File: config.mk
export PLATFORM = asap7
export DESIGN_NAME = watchdog_timer_ctrl_flat
export DESIGN_NICKNAME = d
export VERILOG_FILES = /design/src/rtl/watchdog_timer_ctrl_if.sv /design/src/rtl/watchdog_timer_ctrl.sv /design/src/flat_wrapper.sv
export SDC_FILE = /design/constraint.sdc
export NUM_CORES = 1
export LEC_CHECK = 0
export BUFFER_PORTS_ARGS = -buffer_cell BUFx2_ASAP7_75t_R
export CAP_MARGIN = 20
export CORE_AREA = 1 1 10.9 20.8
export CORNER = TC
export CTS_CLUSTER_DIAMETER = 10
export DETAILED_ROUTE_END_ITERATION = 10
export DIE_AREA = 0 0 11.9 21.8
export SETUP_SLACK_MARGIN = 5.0
export SLEW_MARGIN = 40
export SYNTH_ARGS = -nofsm -noshare
export SYNTH_HDL_FRONTEND = slang
export SYNTH_SLANG_ARGS = --single-unit
File: constraint.sdc
# times in ps, capacitances in fF
create_clock -name clk -period 659 [get_ports clk]
set_input_delay 197.7 -clock clk [delete_from_list [all_inputs] [get_ports clk]]
set_output_delay 197.7 -clock clk [all_outputs]
set_load 2 [all_outputs]
File: src/rtl/watchdog_timer_ctrl_if.sv
// Control/status bundle between software/driver side and the watchdog sequencer.
interface watchdog_timer_ctrl_if #(
  parameter int CNT_WIDTH = 16
);
  logic                 enable;
  logic                 pause;
  logic                 kick;
  logic                 cfg_we;
  logic [CNT_WIDTH-1:0] cfg_warn;
  logic [CNT_WIDTH-1:0] cfg_bite;
  logic                 delta;
  logic                 freeze;
  logic                 warn_irq;
  logic                 sys_rst_req;
  logic                 bite_seen;
  logic                 cfg_err;
  logic [1:0]           state;
  logic [CNT_WIDTH-1:0] count;

  modport master (
    output enable, pause, kick, cfg_we, cfg_warn, cfg_bite, delta,
    input  freeze, warn_irq, sys_rst_req, bite_seen, cfg_err, state, count
  );

  modport slave (
    input  enable, pause, kick, cfg_we, cfg_warn, cfg_bite, delta,
    output freeze, warn_irq, sys_rst_req, bite_seen, cfg_err, state, count
  );
endinterface

File: src/rtl/watchdog_timer_ctrl.sv
// Watchdog sequencer: counts consecutive stall cycles, warns, then requests a reset pulse.
// All outputs registered except freeze (decoded from state and pause).
module watchdog_timer_ctrl #(
  parameter int CNT_WIDTH = 16,
  parameter int RST_PULSE = 4
) (
  input  logic                clk,
  input  logic                rstn,
  watchdog_timer_ctrl_if.slave bus
);

  typedef enum logic [1:0] {
    S_DISABLED = 2'd0,
    S_ARMED    = 2'd1,
    S_WARN     = 2'd2,
    S_BITE     = 2'd3
  } state_e;

  localparam int PW = (RST_PULSE > 1) ? $clog2(RST_PULSE) : 1;
  localparam logic [PW-1:0] PULSE_LAST = PW'(RST_PULSE - 1);
  localparam logic [CNT_WIDTH-1:0] WARN_DEF = {1'b1, {(CNT_WIDTH-1){1'b0}}};
  localparam logic [CNT_WIDTH-1:0] BITE_DEF = '1;

  state_e               state_q, state_d;
  logic [CNT_WIDTH-1:0] count_q, count_d;
  logic [CNT_WIDTH-1:0] warn_lim_q, warn_lim_d;
  logic [CNT_WIDTH-1:0] bite_lim_q, bite_lim_d;
  logic [PW-1:0]        pulse_q, pulse_d;
  logic                 warn_irq_q, warn_irq_d;
  logic                 sys_rst_q, sys_rst_d;
  logic                 bite_seen_q, bite_seen_d;
  logic                 cfg_err_q, cfg_err_d;
  logic [CNT_WIDTH-1:0] count_inc;
  logic                 cfg_ok;

  always_comb begin
    state_d     = state_q;
    count_d     = count_q;
    warn_lim_d  = warn_lim_q;
    bite_lim_d  = bite_lim_q;
    pulse_d     = pulse_q;
    warn_irq_d  = 1'b0;
    sys_rst_d   = 1'b0;
    bite_seen_d = bite_seen_q;
    cfg_err_d   = 1'b0;
    count_inc   = count_q + 1'b1;
    cfg_ok      = (state_q == S_DISABLED) && (bus.cfg_warn != '0) &&
                  (bus.cfg_warn < bus.cfg_bite);

    if (bus.cfg_we) begin
      if (cfg_ok) begin
        warn_lim_d = bus.cfg_warn;
        bite_lim_d = bus.cfg_bite;
      end else begin
        cfg_err_d = 1'b1;
      end
    end

    case (state_q)
      S_DISABLED: begin
        count_d = '0;
        if (bus.enable) begin
          state_d     = S_ARMED;
          bite_seen_d = 1'b0;
        end
      end
      S_ARMED, S_WARN: begin
        if (!bus.enable) begin
          state_d = S_DISABLED;
          count_d = '0;
        end else if (bus.kick) begin
          state_d = S_ARMED;
          count_d = '0;
        end else if (bus.pause) begin
          state_d = state_q;
        end else if (!bus.delta) begin
          state_d = S_ARMED;
          count_d = '0;
        end else begin
          // saturate at the bite limit so the counter can never wrap
          if (count_q < bite_lim_q) count_d = count_inc;
          if (state_q == S_WARN && count_inc >= bite_lim_q) begin
            state_d     = S_BITE;
            pulse_d     = PULSE_LAST;
            sys_rst_d   = 1'b1;
            bite_seen_d = 1'b1;
          end else if (state_q == S_ARMED && count_inc >= warn_lim_q) begin
            state_d    = S_WARN;
            warn_irq_d = 1'b1;
          end
        end
      end
      S_BITE: begin
        if (pulse_q == '0) begin
          state_d = S_DISABLED;
          count_d = '0;
        end else begin
          pulse_d   = pulse_q - 1'b1;
          sys_rst_d = 1'b1;
        end
      end
      default: begin
        state_d = S_DISABLED;
        count_d = '0;
      end
    endcase
  end

  always_ff @(posedge clk or negedge rstn) begin
    if (!rstn) begin
      state_q     <= S_DISABLED;
      count_q     <= '0;
      warn_lim_q  <= WARN_DEF;
      bite_lim_q  <= BITE_DEF;
      pulse_q     <= '0;
      warn_irq_q  <= 1'b0;
      sys_rst_q   <= 1'b0;
      bite_seen_q <= 1'b0;
      cfg_err_q   <= 1'b0;
    end else begin
      state_q     <= state_d;
      count_q     <= count_d;
      warn_lim_q  <= warn_lim_d;
      bite_lim_q  <= bite_lim_d;
      pulse_q     <= pulse_d;
      warn_irq_q  <= warn_irq_d;
      sys_rst_q   <= sys_rst_d;
      bite_seen_q <= bite_seen_d;
      cfg_err_q   <= cfg_err_d;
    end
  end

  assign bus.freeze      = (state_q == S_ARMED || state_q == S_WARN) ? bus.pause : 1'b1;
  assign bus.warn_irq    = warn_irq_q;
  assign bus.sys_rst_req = sys_rst_q;
  assign bus.bite_seen   = bite_seen_q;
  assign bus.cfg_err     = cfg_err_q;
  assign bus.state       = state_q;
  assign bus.count       = count_q;

endmodule

File: src/flat_wrapper.sv
// flat-port wrapper written by rule: the top's interface ports become plain ports
module watchdog_timer_ctrl_flat 
#(
  parameter int CNT_WIDTH = 16,
  parameter int RST_PULSE = 4
)
  (clk, rstn, bus_enable, bus_pause, bus_kick, bus_cfg_we, bus_cfg_warn, bus_cfg_bite, bus_delta, bus_freeze, bus_warn_irq, bus_sys_rst_req, bus_bite_seen, bus_cfg_err, bus_state, bus_count);
  watchdog_timer_ctrl_if #(.CNT_WIDTH(CNT_WIDTH)) bus_i ();
  input  logic clk;
  input  logic rstn;
  input wire logic [$bits(bus_i.enable)-1:0] bus_enable;
  input wire logic [$bits(bus_i.pause)-1:0] bus_pause;
  input wire logic [$bits(bus_i.kick)-1:0] bus_kick;
  input wire logic [$bits(bus_i.cfg_we)-1:0] bus_cfg_we;
  input wire logic [$bits(bus_i.cfg_warn)-1:0] bus_cfg_warn;
  input wire logic [$bits(bus_i.cfg_bite)-1:0] bus_cfg_bite;
  input wire logic [$bits(bus_i.delta)-1:0] bus_delta;
  output wire logic [$bits(bus_i.freeze)-1:0] bus_freeze;
  output wire logic [$bits(bus_i.warn_irq)-1:0] bus_warn_irq;
  output wire logic [$bits(bus_i.sys_rst_req)-1:0] bus_sys_rst_req;
  output wire logic [$bits(bus_i.bite_seen)-1:0] bus_bite_seen;
  output wire logic [$bits(bus_i.cfg_err)-1:0] bus_cfg_err;
  output wire logic [$bits(bus_i.state)-1:0] bus_state;
  output wire logic [$bits(bus_i.count)-1:0] bus_count;
  assign bus_i.enable = bus_enable;
  assign bus_i.pause = bus_pause;
  assign bus_i.kick = bus_kick;
  assign bus_i.cfg_we = bus_cfg_we;
  assign bus_i.cfg_warn = bus_cfg_warn;
  assign bus_i.cfg_bite = bus_cfg_bite;
  assign bus_i.delta = bus_delta;
  assign bus_freeze = bus_i.freeze;
  assign bus_warn_irq = bus_i.warn_irq;
  assign bus_sys_rst_req = bus_i.sys_rst_req;
  assign bus_bite_seen = bus_i.bite_seen;
  assign bus_cfg_err = bus_i.cfg_err;
  assign bus_state = bus_i.state;
  assign bus_count = bus_i.count;
  watchdog_timer_ctrl #(.CNT_WIDTH(CNT_WIDTH), .RST_PULSE(RST_PULSE)) u_core (.clk(clk), .rstn(rstn), .bus(bus_i));
endmodule
### Word-level counts from Yosys, hierarchy flattened

Cells that the tools add are included.

* output and inout bits: 23
* bits of input ports: 39
* register bits: 56
* logic and storage cells: 92

* $lt $le $gt $ge: 4
* reduce and logical (&&, ||, !) cells: 16
* equality and inequality tests: 14
* muxes and demuxes: 47
* add/sub/neg operators: 2

Operator list (count)
* 16-bit 2-to-1 mux: 6
* 16-bit one-hot mux with 3 select lines: 1
* 16-bit >= comparator: 2
* 16-bit < comparator: 2
* 2-bit 2-to-1 mux: 14
* 1-bit 2-to-1 mux: 22
* 16-bit by 1-bit adder with 16-bit output (second input constant): 1
* 16-bit nonzero test: 1
* 7-bit AND reduction: 2
* 2-bit inequality test (second input constant): 6
* 6-bit by 4-bit inequality test with 1-bit output (second input constant): 1
* 2-bit one-hot mux with 3 select lines: 1
* 5-bit by 4-bit inequality test with 1-bit output (second input constant): 1
* 2-bit equality test (second input constant): 2
* 1-bit logical AND: 4
* 2-bit logical NOT: 2
* 2-bit by 1-bit inequality test with 1-bit output (second input constant): 2
* 4-bit inequality test (second input constant): 1
* 1-bit one-hot mux with 2 select lines: 2
* 2-bit one-hot mux with 2 select lines: 1
* 4-bit AND reduction: 1
* 2-bit nonzero test: 2
* 3-bit AND reduction: 1
* 2-bit by 1-bit equality test with 1-bit output (second input constant): 1
* other kinds (4): 4

### Depth between registers and ports, before layout

Gate-level depths: netlist of run 1.

* depth after elaboration: 10
* gate-level depth with buffers: 13
* depth with buffers taken out: 10

### Worst setup path after synthesis of run 1

No wires, ideal clock.

* kind: input-to-reg
* start point: input bus_cfg_warn[1]
* end point: register u_core.bite_lim_q[4]
* cell stages on the path: 12
* path slack: 127.8 ps
* data required time: 640.1 ps
* arrival: 512.3 ps
* library setup time: 18.9 ps
* path through: INVx1 > OA211x2 > OA22x2 > OA222x2 > OAI22x1 > AO222x2 > AO21x1 > OA211x2 > BUFx2 > NOR3x1 > BUFx2 > OA21x2

* word-level cells in the longest chain between the ends: 4
* elaborated cells on any way between the ends: 5

RTL lines
* start: declaration: RTL line flat_wrapper.sv:15 `input wire logic [$bits(bus_i.cfg_warn)-1:0] bus_cfg_warn;`
* parallel branches: the longest is 2 deep, another holds 16-bit < comparator
* 1-bit logical AND (*): RTL line watchdog_timer_ctrl.sv:47 `cfg_ok = (state_q == S_DISABLED) && (bus.cfg_warn != '0) &&`
* 2-bit AND reduction (no source line) (*)
* end signal: assignment: RTL line watchdog_timer_ctrl.sv:124 `bite_lim_q <= bite_lim_d;`
* end: declaration: RTL line watchdog_timer_ctrl.sv:27 `logic [CNT_WIDTH-1:0] bite_lim_q, bite_lim_d;`

Mark *: on every way between the ends.
A chain may end at the register's enable or synchronous reset.

### Worst setup path in the final report of run 1

* start point: register u_core.count_q[6] (netlist: u_core.bus.count[6])
* end point: register u_core.state_q[0] (netlist: u_core.bus.state[0])

* word-level cells in the longest chain between the ends: 9
* elaborated cells on any way between the ends: 13

RTL lines
* start: declaration: RTL line watchdog_timer_ctrl.sv:25 `logic [CNT_WIDTH-1:0] count_q, count_d;`
* start signal: assignment: RTL line watchdog_timer_ctrl.sv:122 `count_q <= count_d;`
* 16-bit by 1-bit adder with 16-bit output (*): RTL line watchdog_timer_ctrl.sv:46 `count_inc = count_q + 1'b1;`
* 16-bit >= comparator: RTL line watchdog_timer_ctrl.sv:82 `if (state_q == S_WARN && count_inc >= bite_lim_q) begin`
* 1-bit logical AND: RTL line watchdog_timer_ctrl.sv:82
* 2-bit 2-to-1 mux: RTL line watchdog_timer_ctrl.sv:82
* 2-bit 2-to-1 mux: RTL line watchdog_timer_ctrl.sv:76 `end else if (!bus.delta) begin`
* 2-bit 2-to-1 mux: RTL line watchdog_timer_ctrl.sv:74 `end else if (bus.pause) begin`
* 2-bit 2-to-1 mux: RTL line watchdog_timer_ctrl.sv:71 `end else if (bus.kick) begin`
* 2-bit 2-to-1 mux: RTL line watchdog_timer_ctrl.sv:68 `if (!bus.enable) begin`
* 2-bit one-hot mux with 3 select lines: RTL line watchdog_timer_ctrl.sv:59 `case (state_q)`
* end signal: assignment: RTL line watchdog_timer_ctrl.sv:121 `state_q <= state_d;`
* end: declaration: RTL line watchdog_timer_ctrl.sv:24 `state_e state_q, state_d;`

Mark *: on every way between the ends. The rest lies on a longest branch, timed or not. The select of a mux whose other input is x is not followed.

==> impl_metrics.tcl, run 1 <==
set metrics [dict create \
    cts_sinks 56 \
    coreArea_um2 194 \
    drt-initial-drc-count 101 \
    finClkSkew_ps 5.56 \
    start_kind "flop" \
    htree_levels 2 \
    path_clk_slew_ps 34 \
    crit_arrival_ps 583 \
    insertedDiodeCount 0 \
    route.detailed.drc 0 \
    post_cts_resize_count 0 \
    postSynthAreaPerCell_um2 0.130 \
    drt_pass1_iterations 4 \
    clockRootBuffer "BUFx4" \
    worst_slack_ps 123 \
    initial_utilization_pct 34.2 \
    cts_setup_buffers 0 \
    final_hold_viol_count 0 \
    cts_hold_buf 0 \
    port_buffers 61 \
    syn_area_um2 66.3 \
    fmax_ghz 1.86 \
    place_area_um2 75.7 \
    die_w_um 11.9 \
    max_slew_margin_pct 60.7 \
    ff2ff_path_depth 10 \
    async_flop_share_pct 100 \
    ys_seq_elements 56 \
    grt_pass1_wl_um 2270 \
    hold_class "reg -> reg" \
    wire_per_inst_um 1.88 \
    synth_compound_area_share_pct 24.8 \
    finalPower_mw 0.427 \
    p_leak_nw 55.3 \
    final_cell_mix "78 x INVx1, 61 x BUFx2, 56 x DFFASRHQNx1, 56 x TIEHIx1, 45 x OR4x1" \
    power_density_nw_per_um2 5560 \
    maxCapViolations 0 \
    cts_tree "done" \
    worst_pin_slew_ps 126 \
    rows 73 \
    worst_ep_required_time_ps 706 \
    dp_cells 747 \
    grt_overflow 0 \
    setup_viol 0 \
    seq_area_frac_synth_pct 32.0 \
    area_growth_pct 15.7 \
    drv_slew 0 \
    synthesis.instances 509 \
    cp_max_fo 8 \
    tns_ps 0 \
    synth_comb_area_leader "compound AO/OA/AOI/OAI gates" \
    io_pins 62 \
    hold_depth 1 \
    fin_crit_ps 536 \
    dpl_worst_slack_ps 84.9 \
    drive_gt1_share_pct 33.3 \
    finalCritPeriodShare_pct 81.4 \
    via_per_inst 6.84 \
    ant_nets 0 \
    timing.hold.ws_ps 58.2 \
    totalWireLength_um 1420 \
    synth_adder_area_share_pct 2.37 \
    gp_congestion 0.566 \
    final_common_cell "INVx1" \
    die_h_um 21.8 \
    grt_max_degree 34 \
    finalNonFillerCells 755 \
    final_util_pct 39.6 \
    clockBufferDepth 2 \
    track_usage_pct 6.70 \
    critPathKind "reg -> reg" \
    synthFlopType "DFFASRHQNx1" \
    dp_hpwl_um 1130 \
    synth_top_area_share_pct 32.0 \
    synth_largest_area_cell "DFFASRHQNx1" \
    clk_latency_ps 63 \
    synth-simple-area-share_pct 24.1 \
    rsz0062_at_grt "no" \
    yosys-top-cells-area "DFFASRHQNx1 32%, OR4x1 6.9%, XNOR2x2 6.8%, OA21x2 5.4%, INVx1 5.1%" \
    synth-xor-area-share_pct 7.26 \
    grt_pass1_vias 4649 \
    fin_nets 647 \
    peakVddDrop_v 0.00134 \
    setup.worst_path.end_class "flop" \
    fin_area_um2 76.7 \
    status "completed" \
    die_area_um2 259 \
    ys.warnings.count 1 \
    synth.distinct_cells 40 \
    cts_buffers 5 \
    vias 5161 \
]
==> area by class of cell <==
type / count / area, µm²
inverters: 78 / 3.41
flip-flops and latches: 56 / 21.2
fillers: 1013 / 117
repair buffers: 71 / 5.58
multi-input cells: 340 / 38.8
tie cells: 56 / 2.45
clock inverters: 3 / 0.525
clock buffers: 5 / 0.510
well taps: 146 / 4.26
==> flip-flops by register name, summed over array words and instances (netlist names) <==
register / count
u_core.bite_lim_q: 16
u_core.bus.count: 16
u_core.warn_lim_q: 16
u_core.bus.state: 2
u_core.pulse_q: 2
u_core.bus.bite_seen: 1
u_core.bus.cfg_err: 1
u_core.bus.sys_rst_req: 1
u_core.bus.warn_irq: 1
==> final timing paths <==
path | startpoint | endpoint | slack (ps)
max in group asynchronous | rstn | u_core.bite_lim_q[4] | 427
worst max register to register | u_core.bus.count[6] | u_core.bus.state[0] | 123
worst min register to register | u_core.warn_lim_q[4] | u_core.warn_lim_q[4] | 58
min in group asynchronous | rstn | u_core.bus.state[0] | 128
worst min-delay path | u_core.warn_lim_q[4] | u_core.warn_lim_q[4] | 58
worst max-delay path | u_core.bus.count[6] | u_core.bus.state[0] | 123
==> cells in the mapped netlist (2+ instances only) <==
cell type,number
INVx1,78
DFFASRHQNx1,56
OR4x1,45
OA21x2,35
XNOR2x2,28
BUFx2,27
NAND2x1,25
OR3x1,20
AO21x1,19
NOR2x1,17
AND2x2,14
OAI21x1,14
AND4x1,12
MAJx2,12
OA211x2,12
AO221x1,10
AO32x1,10
OAI22x1,10
AND3x1,9
AND5x1,5
BUFx6f,5
OA22x2,5
OR2x2,5
AO22x1,4
AOI21x1,4
AOI22x1,4
AO222x2,3
NOR3x1,3
OA31x2,3
OR5x1,3
BUFx3,2
XOR2x2,2
==> worst max-delay path, cell delays in order, from the launching register on <==
cell	delay [ps]
DFFASRHQNx1	90
OR4x1	80
OR4x1	72
OR3x2	54
NAND3x2	25
AND5x1	44
AND5x1	40
AO32x1	31
OA31x2	35
AND3x1	26
OR2x2	19
==> power by group <==
group          switching [mW]  total, mW  internal, mW
combinational          0.0920      0.200         0.108
clock                  0.0359     0.0529        0.0171
sequential             0.0404      0.174         0.133
==> routing by layer <==
layer  vias up  part of all wire [%]  wire, µm  GRT usage, %
M7           -                     0         0             0
M6           0                     0         0             0
M5           0                   2.1        30          1.52
M4          35                   7.2       103          1.75
M3         257                    50       708          13.2
M2        2902                    41       579          16.3
M1        1967                     -         -             -
==> logic make-up (layout without fill, tap and decap cells) <==
family	count (synthesis)	in the layout
simple gates	162	162
compound gates	136	136
buf+inv	112	157
flops	56	56
xor+xnor	30	30
fa+ha+maj	12	12
other cells	1	56
No activity file was read; power rests on OpenSTA's default activity.
==> run 2, diff against run 1 <==
==> constraint.sdc (replaced) <==
# times in ps, capacitances in fF
create_clock -name clk -period 530 [get_ports clk]
set_input_delay 159 -clock clk [delete_from_list [all_inputs] [get_ports clk]]
set_output_delay 159 -clock clk [all_outputs]
set_load 2 [all_outputs]
==> run 2 against run 1 <==
Wire length shrank 1.1%. Global-route usage is essentially flat. Register-to-register slack lost 82 ps. Setup slack lost 82 ps. Clock power grew 26%. Critical path depth grew 1. Combinational power grew 25%. Clock skew grew 0.45 ps. Fmax grew 9.5%. Total power grew 25%. Largest power group unchanged.
==> impl_metrics.tcl, run 2 (synthesis gave the netlist of run 1 again) <==
set metrics [dict create \
    status "completed" \
    coreArea_um2 194 \
    clkPwrFrac_pct 12.5 \
    start_kind "flop" \
    rows 73 \
    fmax_ghz 2.04 \
    seqPwrFrac_pct 40.3 \
    grt_max_degree 34 \
    drt-initial-drc-count 128 \
    initial_utilization_pct 34.2 \
    switching_share_pct 39.1 \
    combPwrFrac_pct 47.2 \
    hold_class "reg -> reg" \
    via_per_inst 6.60 \
    drive_gt1_share_pct 35.0 \
    drv_slew 0 \
    io_pins 62 \
    totalWireLength_um 1410 \
    final_util_pct 40.4 \
    port_buffers 61 \
    cts_buffers 5 \
    gp_congestion 0.563 \
    dp_hpwl_um 1150 \
    area_growth_pct 18.1 \
    insertedDiodeCount 0 \
    rrSetupSlack_ps 40 \
    setup_viol 0 \
    cts_tree "done" \
    fin_nets 663 \
    grt_pass1_vias 4661 \
    cts_sinks 56 \
    track_usage_pct 6.73 \
    path_clk_slew_ps 35 \
    wire_per_inst_um 1.82 \
    final_common_cell "INVx1" \
    p_leak_nw 59.0 \
    critPathKind "reg -> reg" \
    grt_pass1_wl_um 2280 \
    worst_pin_slew_ps 107 \
    route.detailed.drc 0 \
    clk_latency_ps 64 \
    die_h_um 21.8 \
    cts_hold_buf 0 \
    max_slew_margin_pct 66.7 \
    clockBufferDepth 2 \
    power.net_switching_mw 0.208 \
    drt_pass1_iterations 4 \
    setup.worst_path.end_class "flop" \
    vias 5088 \
    cp_max_fo 12 \
    maxCapViolations 0 \
    die_w_um 11.9 \
    crit_arrival_ps 535 \
    fin_crit_ps 490 \
    power_density_nw_per_um2 6790 \
    tns_ps 0 \
    die_area_um2 259 \
    finalCritPeriodShare_pct 92.4 \
    finClkSkew_ps 6.01 \
    worst_ep_required_time_ps 576 \
    post_cts_resize_count 0 \
    rsz0062_at_grt "no" \
    cts_setup_buffers 0 \
    clockRootBuffer "BUFx4" \
    dpl_worst_slack_ps 24.9 \
    final_cell_mix "78 x INVx1, 61 x BUFx2, 56 x DFFASRHQNx1, 56 x TIEHIx1, 45 x OR4x1" \
    ant_nets 0 \
    peakVddDrop_v 0.00180 \
    final_hold_viol_count 0 \
    htree_levels 2 \
    worst_slack_ps 40.3 \
    grt_overflow 0 \
    intPower_mw 0.324 \
]
run 2: worst paths after layout:
| check | start | end | cells past startpoint |
|---|---|---|---|
| min in group asynchronous | rstn | u_core.bus.state[0] | 1 |
| max in group asynchronous | rstn | u_core.bite_lim_q[5] | 3 |
| worst min register to register | u_core.warn_lim_q[6] | u_core.warn_lim_q[6] | 1 |
| worst max register to register | u_core.bus.count[0] | u_core.bus.state[0] | 11 |
| worst max-delay path | u_core.bus.count[0] | u_core.bus.state[0] | 11 |
| worst min-delay path | u_core.warn_lim_q[6] | u_core.warn_lim_q[6] | 1 |
run 2: through the flow:
stage	instances	hold WS, ps	power, mW	cell area, µm²
floorplan	564	56.7	0.429	68.7
finish	771	58.9	0.532	78.3
detailed placement	763	60.7	0.470	77.2
global route	771	60.0	0.554	78.3
CTS	771	58.9	0.534	78.3
global placement	761	60.4	0.466	76.8
run 2: per-layer routing:
| metal | global-route usage, % | vias to the layer above | wire length (µm) |
|---|---|---|---|
| M1 | - | 2000 | - |
| M2 | 16.1 | 2830 | 554 |
| M3 | 13.7 | 236 | 720 |
| M4 | 1.63 | 22 | 109 |
| M5 | 1.28 | 0 | 21 |
| M6 | 0 | 0 | 0 |
| M7 | 0 | - | 0 |
run 2: layout make-up:
class	count	area (µm²)
Clock inverter	3	0.539
Sequential cell	56	21.2
Clock buffer	5	0.510
Inverter	78	3.41
Fill cell	1007	115
Tie cell	56	2.45
Multi-Input combinational cell	340	38.8
Timing Repair Buffer	87	7.13
Tap cell	146	4.26
run 2: worst max-delay path, cell delays in order (launching register included):
cell         delay (ps)
DFFASRHQNx1          79
OR5x1                54
BUFx3                37
OR4x1                44
XNOR2x2              34
XNOR2x2              31
AND5x1               39
OA211x2              27
AO21x1               33
OA31x2               43
AND3x1               25
OR2x2                19
run 2: power groups by stage:
stage | sequential, mW | clock (mW) | combinational, mW
after detailed placement | 0.218 | 0 | 0.251
after floorplan | 0.205 | 0 | 0.224
after CTS | 0.214 | 0.0679 | 0.252
after global placement | 0.218 | 0 | 0.248
after global routing | 0.218 | 0.0706 | 0.265
final | 0.214 | 0.0664 | 0.251
==> run 3, diff against run 2 <==
--- a/config.mk
+++ b/config.mk
@@ -5,13 +5,15 @@
 export SDC_FILE = /design/constraint.sdc
 export NUM_CORES = 1
 export LEC_CHECK = 0
+export ABC_AREA = 1
 export BUFFER_PORTS_ARGS = -buffer_cell BUFx2_ASAP7_75t_R
 export CAP_MARGIN = 20
-export CORE_AREA = 1 1 10.9 20.8
+export CORE_AREA = 1 1 11.6 22.2
 export CORNER = TC
 export CTS_CLUSTER_DIAMETER = 10
 export DETAILED_ROUTE_END_ITERATION = 10
-export DIE_AREA = 0 0 11.9 21.8
+export DIE_AREA = 0 0 12.6 23.2
+export REMOVE_ABC_BUFFERS = 1
 export SETUP_SLACK_MARGIN = 5.0
 export SLEW_MARGIN = 40
 export SYNTH_ARGS = -nofsm -noshare
==> run 3 against run 2 <==
Synthesized cell count grew 26%. Final cell count grew 17%. Synthesized area is 14% higher. Cell area increased by 11%. Fmax rose by 6.7%. Non-clock buffer count down 18. Largest power group unchanged. Combinational power grew 31%.
==> impl_metrics.tcl, run 3 <==
set metrics [dict create \
    die_h_um 23.2 \
    clk_latency_ps 62 \
    max_slew_margin_pct 55.3 \
    clockBufferDepth 2 \
    grt_pass1_vias 5320 \
    highest_layer "M5" \
    tns_ps 0 \
    track_usage_pct 6.86 \
    ant_nets 0 \
    insertedDiodeCount 0 \
    cts_tree "done" \
    worst_pin_slew_ps 143 \
    fin_crit_ps 459 \
    maxCapViolations 0 \
    cts_setup_buffers 0 \
    ys.warnings.count 1 \
    finalPower_mw 0.623 \
    port_buffers 61 \
    cts_sinks 56 \
    syn_area_um2 75.8 \
    synthTopCellsByCount "117 x INVx1, 109 x NAND2x1, 75 x OAI21x1, 60 x NOR2x1, 56 x DFFASRHQNx1" \
    cts_hold_buf 0 \
    drt-initial-drc-count 46 \
    status "completed" \
    area_growth_pct 15.0 \
    peakVddDrop_v 0.00274 \
    vias 5509 \
    postSynthAreaPerCell_um2 0.118 \
    synthFlopType "DFFASRHQNx1" \
    worst_ep_required_time_ps 574 \
    cts_buffers 5 \
    initial_utilization_pct 34.2 \
    dpl_worst_slack_ps 54.4 \
    synth.distinct_cells 38 \
    ys_seq_elements 56 \
    synth_top_area_share_pct 28.0 \
    final_hold_viol_count 0 \
    place_area_um2 86.2 \
    totalWireLength_um 1620 \
    drv_slew 0 \
    grt_pass1_wl_um 2620 \
    rows 78 \
    yosys-top-cells-area "DFFASRHQNx1 28%, NAND2x1 13%, OAI21x1 12%, NOR2x1 6.9%, INVx1 6.8%" \
    clockRootBuffer "BUFx4" \
    drive_gt1_share_pct 19.0 \
    async_flop_share_pct 100 \
    setup_viol 0 \
    wire_per_inst_um 1.79 \
    dp_hpwl_um 1310 \
    fin_area_um2 87.2 \
    coreArea_um2 222 \
    drt_pass1_iterations 3 \
    die_area_um2 292 \
    wl_m4_um 96 \
    io_pins 62 \
    setup.worst_path.end_class "flop" \
    synthesis.instances 641 \
    hold_class "reg -> reg" \
    route.detailed.drc 0 \
    seq_area_frac_synth_pct 28.0 \
    wl_m3_um 874 \
    worst_slack_ps 70.9 \
    rsz0062_at_grt "no" \
    htree_levels 2 \
    power_density_nw_per_um2 7140 \
    cp_max_fo 6 \
    post_cts_resize_count 0 \
    finClkSkew_ps 5.24 \
    gp_congestion 0.562 \
    crit_arrival_ps 503 \
    grt_overflow 0 \
    path_clk_slew_ps 34 \
    final_cell_mix "117 x INVx1, 109 x NAND2x1, 75 x OAI21x1" \
    grt_max_degree 57 \
    fin_nets 787 \
    die_w_um 12.6 \
    critPathKind "reg -> reg" \
    via_per_inst 6.09 \
    final_util_pct 39.3 \
    final_common_cell "INVx1" \
    finalCritPeriodShare_pct 86.6 \
    synth_largest_area_cell "DFFASRHQNx1" \
    drt-m2-wl_um 631 \
    p_leak_nw 61.7 \
    synth.most_common_cell "INVx1" \
    fmax_ghz 2.18 \
    start_kind "flop" \
]
-- run 3: metrics by stage --
stage | cells | hold slack, ps
detailed placement | 897 | 57.5
CTS | 905 | 56.4
global route | 905 | 58.8
finish | 905 | 56.2
global placement | 897 | 57.5
floorplan | 672 | 54.3
-- run 3: area by class of cell --
| cell class | count | area (µm²) |
|---|---|---|
| clock buffers | 7 | 0.919 |
| clock inverters | 1 | 0.102 |
| fillers | 1161 | 135 |
| inverters | 124 | 5.53 |
| multi-input cells | 436 | 47.0 |
| flip-flops and latches | 56 | 21.2 |
| well taps | 156 | 4.55 |
| tie cells | 56 | 2.45 |
| repair buffers | 69 | 5.38 |
-- run 3: path summary, 6_finish.rpt --
check                                      from                    to  slack, ps  depth (start not counted)
max                         u_core.bus.count[0]     u_core.pulse_q[0]         71                         14
max in group asynchronous                  rstn  u_core.bite_lim_q[7]        331                          2
min reg2reg                u_core.bus.bite_seen  u_core.bus.bite_seen         56                          1
min                        u_core.bus.bite_seen  u_core.bus.bite_seen         56                          1
max reg2reg                 u_core.bus.count[0]     u_core.pulse_q[0]         71                         14
min in group asynchronous                  rstn  u_core.bus.count[13]        107                          2
-- run 3: cells by family (layout without fill, tap and decap cells) --
| group | count (synthesis) | after routing | share of synthesized area, % |
|---|---|---|---|
| other cells | 1 | 56 | 0.0577 |
| xor+xnor | 17 | 17 | 3.63 |
| flops | 56 | 56 | 28.0 |
| fa+ha+maj | 5 | 5 | 0.865 |
| compound gates | 172 | 172 | 25.8 |
| buf+inv | 148 | 201 | 9.92 |
| simple gates | 242 | 242 | 31.7 |
-- run 3: worst max-delay path, cell delays in order, from the launching register on --
cell,delay (ps)
DFFASRHQNx1,88
NOR2x2,33
NAND2x1,39
NOR2x2,32
NAND2x2,29
OAI21x1,14
NAND2x1,38
XOR2x1,33
OAI21x1,20
NOR2x1,19
AOI21x1,19
NOR2x1,19
NAND2x2,16
AND2x4,23
AOI21x1,11
-- run 3: power breakdown --
group | switching (mW) | internal [mW] | total [mW]
Clock | 0.0432 | 0.0343 | 0.0775
Combinational | 0.201 | 0.128 | 0.329
Sequential | 0.0515 | 0.165 | 0.216
-- run 3: layer usage --
layer / vias up / global-route usage [%]
M1: 2190 / -
M2: 3117 / 15.2
M3: 186 / 15.4
M4: 16 / 1.47
M5: 0 / 0.991
M6: 0 / 0
M7: - / 0
